### src/rtl/noc_from_merge.sv
// rtl/noc_from_merge.sv - two-port return-path merger forwarding whole packets round-robin
// Optional MERGE_OVF_DROP_PKT_EN: an overflowing packet is discarded instead of truncated.
module noc_from_merge #(
  parameter int DEPTH = 16,
  parameter int AW    = $clog2(DEPTH)
) (
  input  logic       clk,
  input  logic       reset,
  input  logic       p0_noc_from_dev_ctl,
  input  logic [7:0] p0_noc_from_dev_data,
  input  logic       p1_noc_from_dev_ctl,
  input  logic [7:0] p1_noc_from_dev_data,
  output logic       noc_from_dev_ctl,
  output logic [7:0] noc_from_dev_data,
  output logic [1:0] ovf,
  output logic       busy
);
  typedef enum logic {IDLE, SEND} state_t;

  logic [1:0]  in_ctl;
  logic [7:0]  in_data [2];
  logic [8:0]  mem [2][DEPTH];
  logic [AW:0] wptr [2], rptr [2], cnt [2], used [2];
  logic [AW:0] wptr_nx [2], cnt_nx [2];
  logic [1:0]  in_pkt, in_pkt_nx, ovf_nx, wr, pop, dec;
  logic [1:0]  is_cmd, is_nop, want, full;
`ifdef MERGE_OVF_DROP_PKT_EN
  logic [AW:0] mark [2], mark_nx [2];
`endif

  state_t      state, state_nx;
  logic        g, g_nx, rr, rr_nx;
  logic        out_ctl_nx;
  logic [7:0]  out_data_nx;
  logic [AW:0] used_g, rnext;
  logic [8:0]  head, next;
  logic        last, sending;

  assign in_ctl     = {p1_noc_from_dev_ctl, p0_noc_from_dev_ctl};
  assign in_data[0] = p0_noc_from_dev_data;
  assign in_data[1] = p1_noc_from_dev_data;

  assign sending = (state == SEND);
  assign busy    = sending;
  assign used_g  = wptr[g] - rptr[g];
  assign rnext   = rptr[g] + 1'b1;
  assign head    = mem[g][rptr[g][AW-1:0]];
  assign next    = mem[g][rnext[AW-1:0]];
  // Burst ends when the entry behind the head is absent or opens another packet.
  assign last    = (used_g <= (AW+1)'(1)) || next[8];
  assign pop[0]  = sending && !g && (used_g != '0);
  assign pop[1]  = sending &&  g && (used_g != '0);
  assign dec[0]  = sending && !g && last;
  assign dec[1]  = sending &&  g && last;

  always_comb begin
    for (int p = 0; p < 2; p++) begin
      used[p]      = wptr[p] - rptr[p];
      is_cmd[p]    = in_ctl[p] && (in_data[p] != 8'h00);
      is_nop[p]    = in_ctl[p] && (in_data[p] == 8'h00);
      want[p]      = in_pkt[p] ? !is_nop[p] : is_cmd[p];
      // A same-cycle pop frees a slot before the write lands.
      full[p]      = (used[p] == (AW+1)'(DEPTH)) && !pop[p];
      wr[p]        = want[p] && !full[p];
      in_pkt_nx[p] = is_cmd[p] ? 1'b1 : (is_nop[p] ? 1'b0 : in_pkt[p]);
      wptr_nx[p]   = wptr[p] + (AW+1)'(wr[p]);
      ovf_nx[p]    = ovf[p] || (want[p] && full[p]);
      cnt_nx[p]    = cnt[p] + (AW+1)'(in_pkt[p] && in_ctl[p]) - (AW+1)'(dec[p]);
`ifdef MERGE_OVF_DROP_PKT_EN
      mark_nx[p]   = is_cmd[p] ? wptr[p] : mark[p];
      if (want[p] && full[p]) begin
        in_pkt_nx[p] = 1'b0;
        wptr_nx[p]   = mark_nx[p];
      end
`endif
    end
  end

  always_comb begin
    state_nx    = state;
    g_nx        = g;
    rr_nx       = rr;
    out_ctl_nx  = 1'b1;
    out_data_nx = 8'h00;
    case (state)
      IDLE: begin
        if ((cnt[0] != '0) || (cnt[1] != '0)) begin
          g_nx     = (cnt[rr] != '0) ? rr : !rr;
          rr_nx    = !g_nx;
          state_nx = SEND;
        end
      end
      SEND: begin
        if (used_g != '0) {out_ctl_nx, out_data_nx} = head;
        if (last) begin
          state_nx = IDLE;
          // Back-to-back grant favours the other port so neither is served twice in a row.
          if ((cnt_nx[0] != '0) || (cnt_nx[1] != '0)) begin
            g_nx     = (cnt_nx[!g] != '0) ? !g : g;
            state_nx = SEND;
          end
        end
      end
      default: state_nx = IDLE;
    endcase
  end

  always_ff @(posedge clk or negedge reset) begin
    if (!reset) begin
      state             <= IDLE;
      g                 <= 1'b0;
      rr                <= 1'b0;
      noc_from_dev_ctl  <= 1'b1;
      noc_from_dev_data <= 8'h00;
      ovf               <= 2'b00;
      in_pkt            <= 2'b00;
      for (int p = 0; p < 2; p++) begin
        wptr[p] <= '0;
        rptr[p] <= '0;
        cnt[p]  <= '0;
`ifdef MERGE_OVF_DROP_PKT_EN
        mark[p] <= '0;
`endif
      end
    end else begin
      state             <= state_nx;
      g                 <= g_nx;
      rr                <= rr_nx;
      noc_from_dev_ctl  <= out_ctl_nx;
      noc_from_dev_data <= out_data_nx;
      ovf               <= ovf_nx;
      in_pkt            <= in_pkt_nx;
      for (int p = 0; p < 2; p++) begin
        wptr[p] <= wptr_nx[p];
        rptr[p] <= rptr[p] + (AW+1)'(pop[p]);
        cnt[p]  <= cnt_nx[p];
`ifdef MERGE_OVF_DROP_PKT_EN
        mark[p] <= mark_nx[p];
`endif
      end
    end
  end

  always_ff @(posedge clk) begin
    for (int p = 0; p < 2; p++) begin
      if (wr[p]) mem[p][wptr[p][AW-1:0]] <= {in_ctl[p], in_data[p]};
    end
  end
endmodule

### config.mk
export PLATFORM = asap7
export DESIGN_NAME = noc_from_merge
export DESIGN_NICKNAME = d
export VERILOG_FILES = /design/src/rtl/noc_from_merge.sv
export SDC_FILE = /design/constraint.sdc
export NUM_CORES = 1
export LEC_CHECK = 0
export ABC_CLOCK_PERIOD_IN_PS = 880
export BUFFER_PORTS_ARGS = -buffer_cell BUFx4_ASAP7_75t_R
export CAP_MARGIN = 20
export CORE_MARGIN = 1
export CORE_UTILIZATION = 40
export CORNER = TC
export CTS_BUF_LIST = BUFx4_ASAP7_75t_R BUFx8_ASAP7_75t_R
export CTS_CLUSTER_SIZE = 20
export DETAILED_ROUTE_END_ITERATION = 7
export PLACE_DENSITY_LB_ADDON = 0.15
export REMOVE_ABC_BUFFERS = 1
export SYNTH_ARGS = -nofsm -noshare
export SYNTH_HDL_FRONTEND = slang
export SYNTH_SLANG_ARGS = --single-unit
### constraint.sdc
# times in ps, capacitances in fF
create_clock -name clk -period 880 [get_ports clk]
set_input_delay 0 -clock clk [delete_from_list [all_inputs] [get_ports clk]]
set_output_delay 0 -clock clk [all_outputs]
set_load 5 [all_outputs]
* Yosys cells after proc, flatten, opt, wreduce, memory -nomap -nowiden
Memory sizes are Yosys's and may differ from the RTL's.
Cells that the tools add are included.
** Cells by class
- $add $sub $neg :: 12
- Magnitude comparators :: 10
- Equal/unequal tests :: 6
- Muxes and demuxes :: 46
- Bitwise logic cells :: 8
- Reduce and logical (&&, ||, !) cells :: 49
** Operators by type and width (number)
- two-way mux 144 bit :: 2
- binary-select mux 9 bit (select 4 bit) :: 2
- demux 9 bit (select 4 bit) :: 2
- two-way mux 5 bit :: 12
- two-way mux 9 bit :: 6
- nonzero test 5 bit :: 7
- adder 5 x 1 -> 5 bit :: 6
- >= comparator 5 bit (second input constant) :: 4
- logical AND 1 bit :: 20
- NOT 4 -> 5 bit :: 4
- two-way mux 1 bit :: 18
- zero test 8 bit :: 2
- two-way mux 8 bit :: 2
- nonzero test 8 bit :: 2
- subtractor 5 bit :: 3
- equality test 5 bit (second input constant) :: 2
- less-than comparator 5 x 1 -> 1 bit (second input constant) :: 2
- subtractor 5 x 1 -> 5 bit :: 2
- zero test 1 bit :: 9
- >= comparator 2 bit (second input constant) :: 3
- inequality test 2 x 1 -> 1 bit (second input constant) :: 3
- NOT 1 -> 2 bit :: 3
- <= comparator 5 x 1 -> 1 bit (second input constant) :: 1
- logical OR 1 bit :: 5
- 7 further kinds :: 9
** Word-level totals
- Flip-flop bits (word level) :: 46
- Memory bits (writable) :: 288
- Input port bits :: 20
- Word-level logic and storage cells :: 146
- Memories kept :: 1
** Memory list
- mem :: depth 2, width 144, read ports 1, clocked after memory_dff 0, wr ports 2, line 22 : logic [8:0] mem [2][DEPTH];

* Depth between registers and ports, before layout
Gate-level depths: netlist (run 1).
- Depth in word-level cells :: 20
- Mapped depth :: 25
- Depth with buffers taken out :: 21

* Least setup slack after synthesis (run 1)
No wires, ideal clock.
- Path kind :: register -> register
- From :: reg g
- To :: reg g
- Setup time :: 27.5 ps
- Arrival :: 706.6 ps
- Data required time :: 852.5 ps
- Path slack :: 145.9 ps
- Cell stages (with the launch flop) :: 26
- Clock period less this slack :: 734.1 ps
- Path through :: DFFASRHQNx1 INVx2 BUFx3 AO21x1 INVx1 BUFx2 BUFx2 BUFx2 FAx1 INVx1 OA21x2 OA211x2 OA211x2 AND2x2 OA211x2 XNOR2x2 NAND2x1 FAx1 INVx1 OR4x1 NAND2x1 XNOR2x2 OR3x1 AOI211x1 OA211x2 AOI211x1
** RTL lines
- start: declaration :: line 32 : logic g, g_nx, rr, rr_nx;
- start signal: assignment :: line 127 : g <= g_nx;

==> impl_metrics.env, run 1 <==
export IMPL_syn_area_um2=244
export IMPL_firstDrtPassIters=4
export IMPL_endpoint="wptr[9]$_DFF_PN0_"
export IMPL_path_max_fanout=34
export IMPL_setup_viol=0
export IMPL_drc=0
export IMPL_clk_path_buf_depth=3
export IMPL_die_x_um=26.7
export IMPL_nFillCells=2990
export IMPL_grt_max_degree=110
export IMPL_start_kind="flip-flop"
export IMPL_cp_depth=16
export IMPL_rr_worst_depth=16
export IMPL_grt_pass1_vias=14830
export IMPL_p_total_w=0.00301
export IMPL_yosys_top_cells_area="DFFHQNx1 34%, NAND2x1 12%, OA21x2 9.9%, DFFASRHQNx1 7.1%, OA211x2 6.9%"
export IMPL_grt_overflow_total=0
export IMPL_vias=16982
export IMPL_ys_ff_latch=334
export IMPL_die_h_um=26.7
export IMPL_ys_flop_type="DFFHQNx1"
export IMPL_clock_sinks=334
export IMPL_fin_crit_sh_pct=87.8
export IMPL_drive_above_1_share_pct=36.1
export IMPL_crit_slowest_cell="DFFASRHQNx1"
export IMPL_min_period_ps=773
export IMPL_wirelength_um=6080
export IMPL_post_cts_resized=0
export IMPL_hold_viol=0
export IMPL_status="finished clean"
export IMPL_fmaxAchievable_ghz=1.29
export IMPL_ys_warn_count=1
export IMPL_ant_nets=0
export IMPL_cts_setup_buffers=0
export IMPL_synthArstFlopShare_pct=13.8
export IMPL_tightest_slew_ps=253
export IMPL_row_count=91
export IMPL_avgRoutedWirePerCell_um=2.83
export IMPL_cts_buffers=42
export IMPL_grt_pass1_wl_um=8900
export IMPL_syn2layout_area_growth_pct=5.83
export IMPL_clk_pin_slew_ps=16
export IMPL_leakage_nw=209
export IMPL_start_util_pct=40.3
export IMPL_fin_util_pct=42.6
export IMPL_layout_nets=1965
export IMPL_r2r_end="wptr[9]$_DFF_PN0_"
export IMPL_drt_iter0_markers=395
export IMPL_reg2reg_slack_ps=107
export IMPL_rsz0062_at_grt="false"
export IMPL_ir_drop_v=0.00394
export IMPL_required_ps=945
export IMPL_root_buffer="BUFx8"
export IMPL_cp_startpoint="g$_DFFE_PN0P_"
export IMPL_cts_tree="done"
export IMPL_critPathTopFamily="compound AO/OA/AOI/OAI gates"
export IMPL_io_buffers=31
export IMPL_synth_top_cell_area_share_pct=34.4
export IMPL_seq_area_frac_synth_pct=41.5
export IMPL_fin_skew_ps=6.14
export IMPL_r2r_start="g$_DFFE_PN0P_"
export IMPL_num_io_pins=32
export IMPL_maxSlewHeadroom_pct=20.9
export IMPL_worst_path_buf_inv=5
export IMPL_worstPathArrival_ps=838
export IMPL_powerDensity_nw_per_um2=11700
export IMPL_viasPerCell=7.89
export IMPL_cap_violations=0
export IMPL_synth_cell_types=41
export IMPL_design_core_area_um2=606
export IMPL_syn_avg_cell_area_um2=0.128
export IMPL_gp_congestion=0.560
export IMPL_hold_path_class="input pin to asynchronous set/reset pin"
export IMPL_yosysMostFrequentCell="NAND2x1"
export IMPL_die_area_um2=713
export IMPL_yosysTopAreaCell="DFFHQNx1"
export IMPL_critPathCaptureType="flip-flop"
export IMPL_synth_cells=1910
export IMPL_htreeDepth=2
export IMPL_yosys_top_cells_count="322 x NAND2x1, 288 x DFFHQNx1, 236 x OA21x2, 174 x AO21x1, 171 x INVx1"
export IMPL_max_stage_delay_ps=94
export IMPL_critPathKind="flip-flop to flip-flop"
export IMPL_post_dp_hpwl_um=3840
export IMPL_antennaDiodeCount=0
export IMPL_path_cells="INVx2 > AO21x1 > INVx1 > BUFx3 > FAx1 > INVx1 > OA211x2 > AOI211x1 > OA211x2 > AO31x2 > OAI21x1 > AND3x1 > BUFx3 > NAND2x1 > OR3x1 > XOR2x2"
export IMPL_grt_use_total_pct=10.2
export IMPL_clk_latency_ps=86
export IMPL_maxSlewViolCount=0
-- how the worst min path moves through the flow --
stage               cells past startpoint                             end  slack, ps
floorplan                               0      noc_from_dev_ctl$_DFF_PN1_        -27
CTS                                     5           in_pkt[0]$_DFFE_PN0P_          4
finish                                  4                cnt[2]$_DFF_PN0_          7
global route                            5           in_pkt[0]$_DFFE_PN0P_          6
global placement                        1                  rr$_DFFE_PN0P_         29
detailed placement                      1  noc_from_dev_data[6]$_DFF_PN0_         28
-- cell families (layout without fill, tap and decap cells) --
logic type	count (synthesis)	count (layout)	share of synthesized area, %
simple gates	618	618	22.6
compound gates	597	597	25.3
flops	334	334	41.5
buf+inv	317	331	7.66
xor+xnor	40	40	2.63
fa+ha+maj	3	3	0.251
other cells	1	46	0.0179
-- sequential cells by signal, summed over array words and instances (netlist names) --
name,flops
busy,1
g,1
rptr,10
in_pkt,2
noc_from_dev_ctl,1
mem,288
noc_from_dev_data,8
cnt,10
wptr,10
ovf,2
rr,1
-- layout by cell type (no fill, tap or decap), drive strengths merged --
cell       synthesis  routed
AND2             109     109
AND3              46      46
AND4              38      38
AND5               4       4
AO21             175     175
AO211              1       1
AO22               1       1
AO221              2       2
AO31               1       1
AOI21             15      15
AOI211             4       4
AOI22              1       1
BUF              145     153
DFFASRHQN         46      46
DFFHQN           288     288
FA                 3       3
INV              172     178
NAND2            322     322
NOR2              10      10
NOR3               3       3
OA21             236     236
OA211            144     144
OA222              1       1
OA33               1       1
OAI21             14      14
OAI22              1       1
OR2               15      15
OR3               64      64
OR4                7       7
TIEHI              1      46
XNOR2             30      30
XOR2              10      10
-- layer usage --
metal / up-vias / GRT usage (%) / routed length, µm
M1: 6422 / - / -
M2: 9703 / 24.7 / 2510
M3: 747 / 21.3 / 3080
M4: 110 / 1.64 / 382
M5: 0 / 1.74 / 109
M6: 0 / 0 / 0
M7: - / 0 / 0
-- worst reg2reg max path: stages (launching register included) --
cell and delay (ps):
DFFASRHQNx1 94, INVx2 65, AO21x1 49, INVx1 11, BUFx3 41, FAx1 50, INVx1 22, OA211x2 30
AOI211x1 11, OA211x2 41, AO31x2 42, OAI21x1 36, AND3x1 35, BUFx3 48, NAND2x1 54, OR3x1 72
XOR2x2 51
-- where the power goes --
group	internal, W	switching, W	total (W)
combinational	0.000829	0.000810	0.00164
sequential	0.000836	0.000155	0.000991
clock	0.000217	0.000165	0.000382
total	0.00188	0.00113	0.00301
-- per-stage QoR --
step / worst slack, ps / hold slack (ps) / area, µm² / instances / setup TNS (ps)
4_1_cts: 118 / 4.39 / 258 / 2151 / 0
3_5_place_dp: 124 / 28.3 / 245 / 2036 / 0
3_3_place_gp: 131 / 28.6 / 245 / 2036 / 0
6_report: 107 / 6.99 / 258 / 2151 / 0
5_1_grt: 82.5 / 6.21 / 258 / 2151 / 0
2_1_floorplan: -634 / -26.7 / 235 / 1810 / -171395
-- final cells by class --
class / instances / area (µm²) / share of cell area (%)
tap: 182 / 5.31 / 2.05
inverter: 172 / 7.54 / 2.92
sequential: 334 / 101 / 39.2
clock buffer: 65 / 9.99 / 3.86
timing repair buffer: 88 / 7.68 / 2.97
multi-input combinational: 1258 / 124 / 48.0
tie: 46 / 2.01 / 0.778
clock inverter: 6 / 0.452 / 0.175
-- timing repair --
action / 4_1_cts / 5_1_grt
hold buffers: 44 / 0
hold endpoints to repair: 339 / 0
setup endpoints to repair: 0 / 0
No activity file was read; power rests on OpenSTA's default activity.
==> run 2: changes to the inputs <==
--- a/config.mk
+++ b/config.mk
@@ -8,6 +8,7 @@
 export ABC_CLOCK_PERIOD_IN_PS = 880
 export BUFFER_PORTS_ARGS = -buffer_cell BUFx4_ASAP7_75t_R
 export CAP_MARGIN = 20
+export CORE_ASPECT_RATIO = 0.8
 export CORE_MARGIN = 1
 export CORE_UTILIZATION = 40
 export CORNER = TC
==> run 2 against run 1 <==
Combinational power hardly changed. Flip-flop and latch count is the same. Maximum frequency increased by 3.8%. Die area hardly changed. Setup slack better by 28 ps. Largest cell class unchanged.
==> impl_metrics.env, run 2 (synthesis results as in run 1) <==
export IMPL_cap_violations=0
export IMPL_pre_cts_ws_ps=145
export IMPL_tightest_slew_ps=260
export IMPL_start_kind="flip-flop"
export IMPL_hold_viol=0
export IMPL_critPathKind="flip-flop to flip-flop"
export IMPL_worstPathArrival_ps=825
export IMPL_syn2layout_area_growth_pct=6.37
export IMPL_setup_slack_ps=135
export IMPL_wirelength_um=6240
export IMPL_layout_nets=1964
export IMPL_num_io_pins=32
export IMPL_avgRoutedWirePerCell_um=2.87
export IMPL_root_buffer="BUFx8"
export IMPL_grt_use_total_pct=10.3
export IMPL_path_max_fanout=63
export IMPL_rsz0062_at_grt="false"
export IMPL_ir_drop_v=0.00419
export IMPL_die_x_um=29.6
export IMPL_start_util_pct=40.5
export IMPL_layout_cells_most_common="NAND2x1"
export IMPL_gp_congestion=0.608
export IMPL_antennaDiodeCount=0
export IMPL_fin_skew_ps=5.99
export IMPL_design_core_area_um2=603
export IMPL_cts_tree="done"
export IMPL_htreeDepth=2
export IMPL_routedLengthm2_um=2740
export IMPL_required_ps=960
export IMPL_cts_buffers=41
export IMPL_largest_reg_flops=288
export IMPL_status="finished clean"
export IMPL_clock_sinks=334
export IMPL_drt_iter0_markers=385
export IMPL_post_dp_hpwl_um=4040
export IMPL_m3_length_um=2860
export IMPL_postLayoutCellArea_um2=260
export IMPL_clk_latency_ps=86
export IMPL_die_h_um=24.1
export IMPL_grt_pass1_vias=14556
export IMPL_most_common_layout_cells="322 x NAND2x1, 288 x DFFHQNx1, 236 x OA21x2"
export IMPL_powerDensity_nw_per_um2=11700
export IMPL_placed_area_um2=245
export IMPL_clk_path_buf_depth=3
export IMPL_io_buffers=31
export IMPL_vias=17173
export IMPL_setup_viol=0
export IMPL_drc=0
export IMPL_firstDrtPassIters=4
export IMPL_critPathCaptureType="flip-flop"
export IMPL_hold_path_class="input pin to flip-flop"
export IMPL_leakage_nw=210
export IMPL_grt_overflow_total=0
export IMPL_grt_max_degree=105
export IMPL_maxSlewViolCount=0
export IMPL_die_area_um2=714
export IMPL_drive_above_1_share_pct=36.1
export IMPL_clk_pin_slew_ps=16
export IMPL_viasPerCell=7.89
export IMPL_maxSlewHeadroom_pct=18.6
export IMPL_post_cts_resized=0
export IMPL_row_count=81
export IMPL_ant_nets=0
export IMPL_fmaxAchievable_ghz=1.34
export IMPL_fin_crit_sh_pct=84.6
export IMPL_dr_wl_m4_um=526
export IMPL_grt_pass1_wl_um=9020
export IMPL_min_period_ps=745
==> run 2: worst paths after layout <==
path / depth (start not counted) / startpoint / to / slack, ps
setup / recovery: 23 / g$_DFFE_PN0P_ / g$_DFFE_PN0P_ / 135
hold / removal: 5 / p1_noc_from_dev_data[1] / in_pkt[1]$_DFFE_PN0P_ / 4
setup reg to reg: 23 / g$_DFFE_PN0P_ / g$_DFFE_PN0P_ / 135
hold reg to reg: 1 / ovf[0]$_DFF_PN0_ / ovf[0]$_DFF_PN0_ / 64
max in group asynchronous: 4 / reset / noc_from_dev_ctl$_DFF_PN1_ / 771
min in group asynchronous: 4 / reset / rr$_DFFE_PN0P_ / 13
==> run 2: what timing repair did <==
| action | 4_1_cts | 5_1_grt |
|---|---|---|
| hold buffers | 44 | 0 |
| setup buffers | 0 | 0 |
| hold endpoints to repair | 339 | 0 |
==> run 2: cell type report <==
| cell class | instances | area, µm² |
|---|---|---|
| fillers | 3050 | 344 |
| multi-input cells | 1258 | 124 |
| flip-flops and latches | 334 | 101 |
| clock buffers | 68 | 10.7 |
| repair buffers | 88 | 7.68 |
| inverters | 172 | 7.54 |
| well taps | 203 | 5.92 |
| tie cells | 46 | 2.01 |
| clock inverters | 7 | 0.408 |
==> run 2: where the power goes <==
group / internal, W / switching (W) / total [W]
registers: 0.000835 / 0.000154 / 0.000989
clock network: 0.000233 / 0.000165 / 0.000398
logic: 0.000830 / 0.000822 / 0.00165
==> run 2: critical path: stages (launching register included) <==
cell and delay, ps:
DFFASRHQNx1 69, BUFx6f 37, AND2x2 40, AO21x1 27, INVx1 11, BUFx3 40, FAx1 47, INVx1 21
OA211x2 30, AOI211x1 11, OA211x2 41, AND2x2 27, OA211x2 38, XNOR2x2 35, NAND2x1 13, FAx1 29
INVx1 21, OR4x1 38, NAND2x1 14, XNOR2x2 38, OR3x1 31, AOI211x1 21, OA211x2 32, AOI211x1 11
==> run 2: routing by layer <==
metal	GRT usage [%]	part of all wire, %	vias to the layer above
M1	-	-	6426
M2	27.4	44	9774
M3	19.4	46	867
M4	2.26	8.4	100
M5	1.54	1.6	4
M6	0	0.016	2
M7	0	0	-
==> run 2: metrics by stage <==
| stage | TNS [ps] | hold WS, ps | instances | power, W | utilization [%] |
|---|---|---|---|---|---|
| 6_report | 0 | 4.46 | 2176 | 0.00304 | 43.0 |
| 3_3_place_gp | 0 | 31.4 | 2057 | 0.00264 | 40.7 |
| 2_1_floorplan | -171395 | -26.7 | 1810 | 0.00241 | - |
| 4_1_cts | 0 | 0.140 | 2176 | 0.00304 | 43.0 |
| 3_5_place_dp | 0 | 31.1 | 2057 | 0.00264 | 40.7 |
| 5_1_grt | 0 | 4.75 | 2176 | 0.00314 | 43.0 |
==> run 3: changes to the inputs <==
--- a/config.mk
+++ b/config.mk
@@ -5,7 +5,7 @@
 export SDC_FILE = /design/constraint.sdc
 export NUM_CORES = 1
 export LEC_CHECK = 0
-export ABC_CLOCK_PERIOD_IN_PS = 880
+export ABC_CLOCK_PERIOD_IN_PS = 710
 export BUFFER_PORTS_ARGS = -buffer_cell BUFx4_ASAP7_75t_R
 export CAP_MARGIN = 20
 export CORE_ASPECT_RATIO = 0.8
==> constraint.sdc (replaced) <==
# times in ps, capacitances in fF
create_clock -name clk -period 710 [get_ports clk]
set_input_delay 0 -clock clk [delete_from_list [all_inputs] [get_ports clk]]
set_output_delay 0 -clock clk [all_outputs]
set_load 5 [all_outputs]
==> run 3 against run 2 <==
Via count shrank 0.42%. Core utilization grew 0.43 points. Wire length decreased by 1.8%. Die area is the same. Hold slack better by 2.3 ps. Critical path depth is 1 lower. Flip-flop and latch count is the same. Cell area up 0.99%. Clock power up 17%. Maximum frequency grew 13%. First-iteration DRC count up 14%. Critical endpoint unchanged. Largest cell class unchanged. Largest power group unchanged.
==> impl_metrics.env, run 3 (synthesis results as in run 1) <==
export IMPL_required_ps=790
export IMPL_hold_viol=0
export IMPL_drc=0
export IMPL_io_buffers=31
export IMPL_layout_area_seq_um2=101
export IMPL_antennaDiodeCount=0
export IMPL_r2r_start="g$_DFFE_PN0P_"
export IMPL_worstPathArrival_ps=742
export IMPL_path_max_fanout=10
export IMPL_stdcell_count=2208
export IMPL_tightest_slew_ps=269
export IMPL_gp_congestion=0.608
export IMPL_routedLengthm2_um=2680
export IMPL_rr_worst_depth=22
export IMPL_vias=17101
export IMPL_grt_pass1_wl_um=8930
export IMPL_placed_area_um2=249
export IMPL_layout_nets=2003
export IMPL_ir_drop_v=0.00488
export IMPL_design_core_area_um2=603
export IMPL_rsz0062_at_grt="false"
export IMPL_hold_path_class="input pin to flip-flop"
export IMPL_clk_path_buf_depth=3
export IMPL_leakage_nw=215
export IMPL_clk_latency_ps=87
export IMPL_clk_pin_slew_ps=16
export IMPL_cts_tree="done"
export IMPL_nFillCells=3056
export IMPL_r2r_end="g$_DFFE_PN0P_"
export IMPL_fin_skew_ps=6.06
export IMPL_grt_pass1_vias=14682
export IMPL_largest_reg_flops=288
export IMPL_wirelength_um=6130
export IMPL_clock_sinks=334
export IMPL_grt_max_degree=81
export IMPL_ant_nets=0
export IMPL_dr_wl_m4_um=487
export IMPL_dp_cells=2098
export IMPL_syn2layout_area_growth_pct=7.43
export IMPL_avgRoutedWirePerCell_um=2.77
export IMPL_maxUsedRoutingLayer="M5"
export IMPL_multi_input_area_um2=124
export IMPL_critPathCaptureType="flip-flop"
export IMPL_cts_buffers=41
export IMPL_drt_iter0_markers=439
export IMPL_fin_crit_sh_pct=93.2
export IMPL_fmaxAchievable_ghz=1.51
export IMPL_m3_length_um=2860
export IMPL_start_kind="flip-flop"
export IMPL_powerDensity_nw_per_um2=14400
export IMPL_setup_viol=0
export IMPL_tns_ps=0
export IMPL_layout_cells_most_common="NAND2x1"
export IMPL_critPathKind="flip-flop to flip-flop"
export IMPL_root_buffer="BUFx8"
export IMPL_row_count=81
export IMPL_die_h_um=24.1
export IMPL_htreeDepth=2
export IMPL_drive_above_1_share_pct=37.2
export IMPL_cp_startpoint="g$_DFFE_PN0P_"
export IMPL_p_total_w=0.00378
export IMPL_start_util_pct=40.5
export IMPL_postLayoutCellArea_um2=262
export IMPL_grt_use_total_pct=10.2
export IMPL_most_common_layout_cells="322 x NAND2x1, 288 x DFFHQNx1, 236 x OA21x2"
export IMPL_num_io_pins=32
export IMPL_status="finished clean"
export IMPL_post_dp_hpwl_um=4030
export IMPL_reg2reg_slack_ps=48
export IMPL_cap_violations=0
export IMPL_endpoint="g$_DFFE_PN0P_"
export IMPL_maxSlewHeadroom_pct=16.0
export IMPL_fin_util_pct=43.5
export IMPL_maxSlewViolCount=0
export IMPL_grt_overflow_total=0
export IMPL_die_x_um=29.6
export IMPL_viasPerCell=7.75
export IMPL_min_period_ps=662
export IMPL_die_area_um2=714
export IMPL_firstDrtPassIters=5
run 3: metrics by stage:
| step | hold WS, ps | setup slack [ps] |
|---|---|---|
| after floorplan | -26.7 | -804 |
| after global placement | 26.5 | 29.4 |
| after detailed placement | 30.1 | 28.8 |
| after CTS | 2.43 | 27.1 |
| after global routing | 4.00 | 22.2 |
| final | 6.78 | 48.5 |
run 3: worst min-delay path by stage:
stage | startpoint | to | slack [ps] | cells after the start
finish | p1_noc_from_dev_data[0] | in_pkt[1]$_DFFE_PN0P_ | 7 | 5
global route | p1_noc_from_dev_data[0] | in_pkt[1]$_DFFE_PN0P_ | 4 | 5
CTS | p1_noc_from_dev_data[0] | in_pkt[1]$_DFFE_PN0P_ | 2 | 5
detailed placement | reset | rr$_DFFE_PN0P_ | 30 | 1
global placement | reset | noc_from_dev_data[0]$_DFF_PN0_ | 27 | 1
floorplan | reset | noc_from_dev_ctl$_DFF_PN1_ | -27 | 0
run 3: what timing repair did:
action                                 4_1_cts  5_1_grt
setup endpoints to repair                    0        2
gates resized for setup                      0        0
setup buffers                                0        1
endpoints found under the hold margin      339        0
hold buffers                                41        0
run 3: report_power, final:
group          leakage [nW]  total [W]  internal [W]  switching (W)
clock                  13.5   0.000464      0.000262       0.000202
sequential             73.6    0.00122       0.00104       0.000185
combinational           128    0.00210       0.00107        0.00103
run 3: routing by layer:
metal | global-route usage, % | vias up
M5 | 1.53 | 0
M7 | 0 | -
M4 | 2.34 | 91
M1 | - | 6497
M3 | 19.4 | 810
M6 | 0 | 0
M2 | 26.5 | 9703
run 3: layout make-up:
class	count	area share (%)
Multi-Input combinational cell	1258	47.3
Sequential cell	334	38.7
Timing Repair Buffer	127	4.27
Clock buffer	61	3.68
Inverter	172	2.87
Tap cell	203	2.26
Tie cell	46	0.767
Clock inverter	7	0.211
run 3: worst max-delay path, stage by stage, from the launching register on:
cell and delay [ps]:
DFFASRHQNx1 60, BUFx6f 26, INVx2 23, AO21x1 27
INVx1 29, FAx1 46, INVx1 18, OA21x2 21
OA211x2 30, OA211x2 34, AND2x2 27, OA211x2 35
XNOR2x2 33, NAND2x1 12, FAx1 28, INVx1 20
OR4x1 38, NAND2x1 15, XNOR2x2 37, OR3x1 31
AOI211x1 21, OA211x2 32, AOI211x1 10
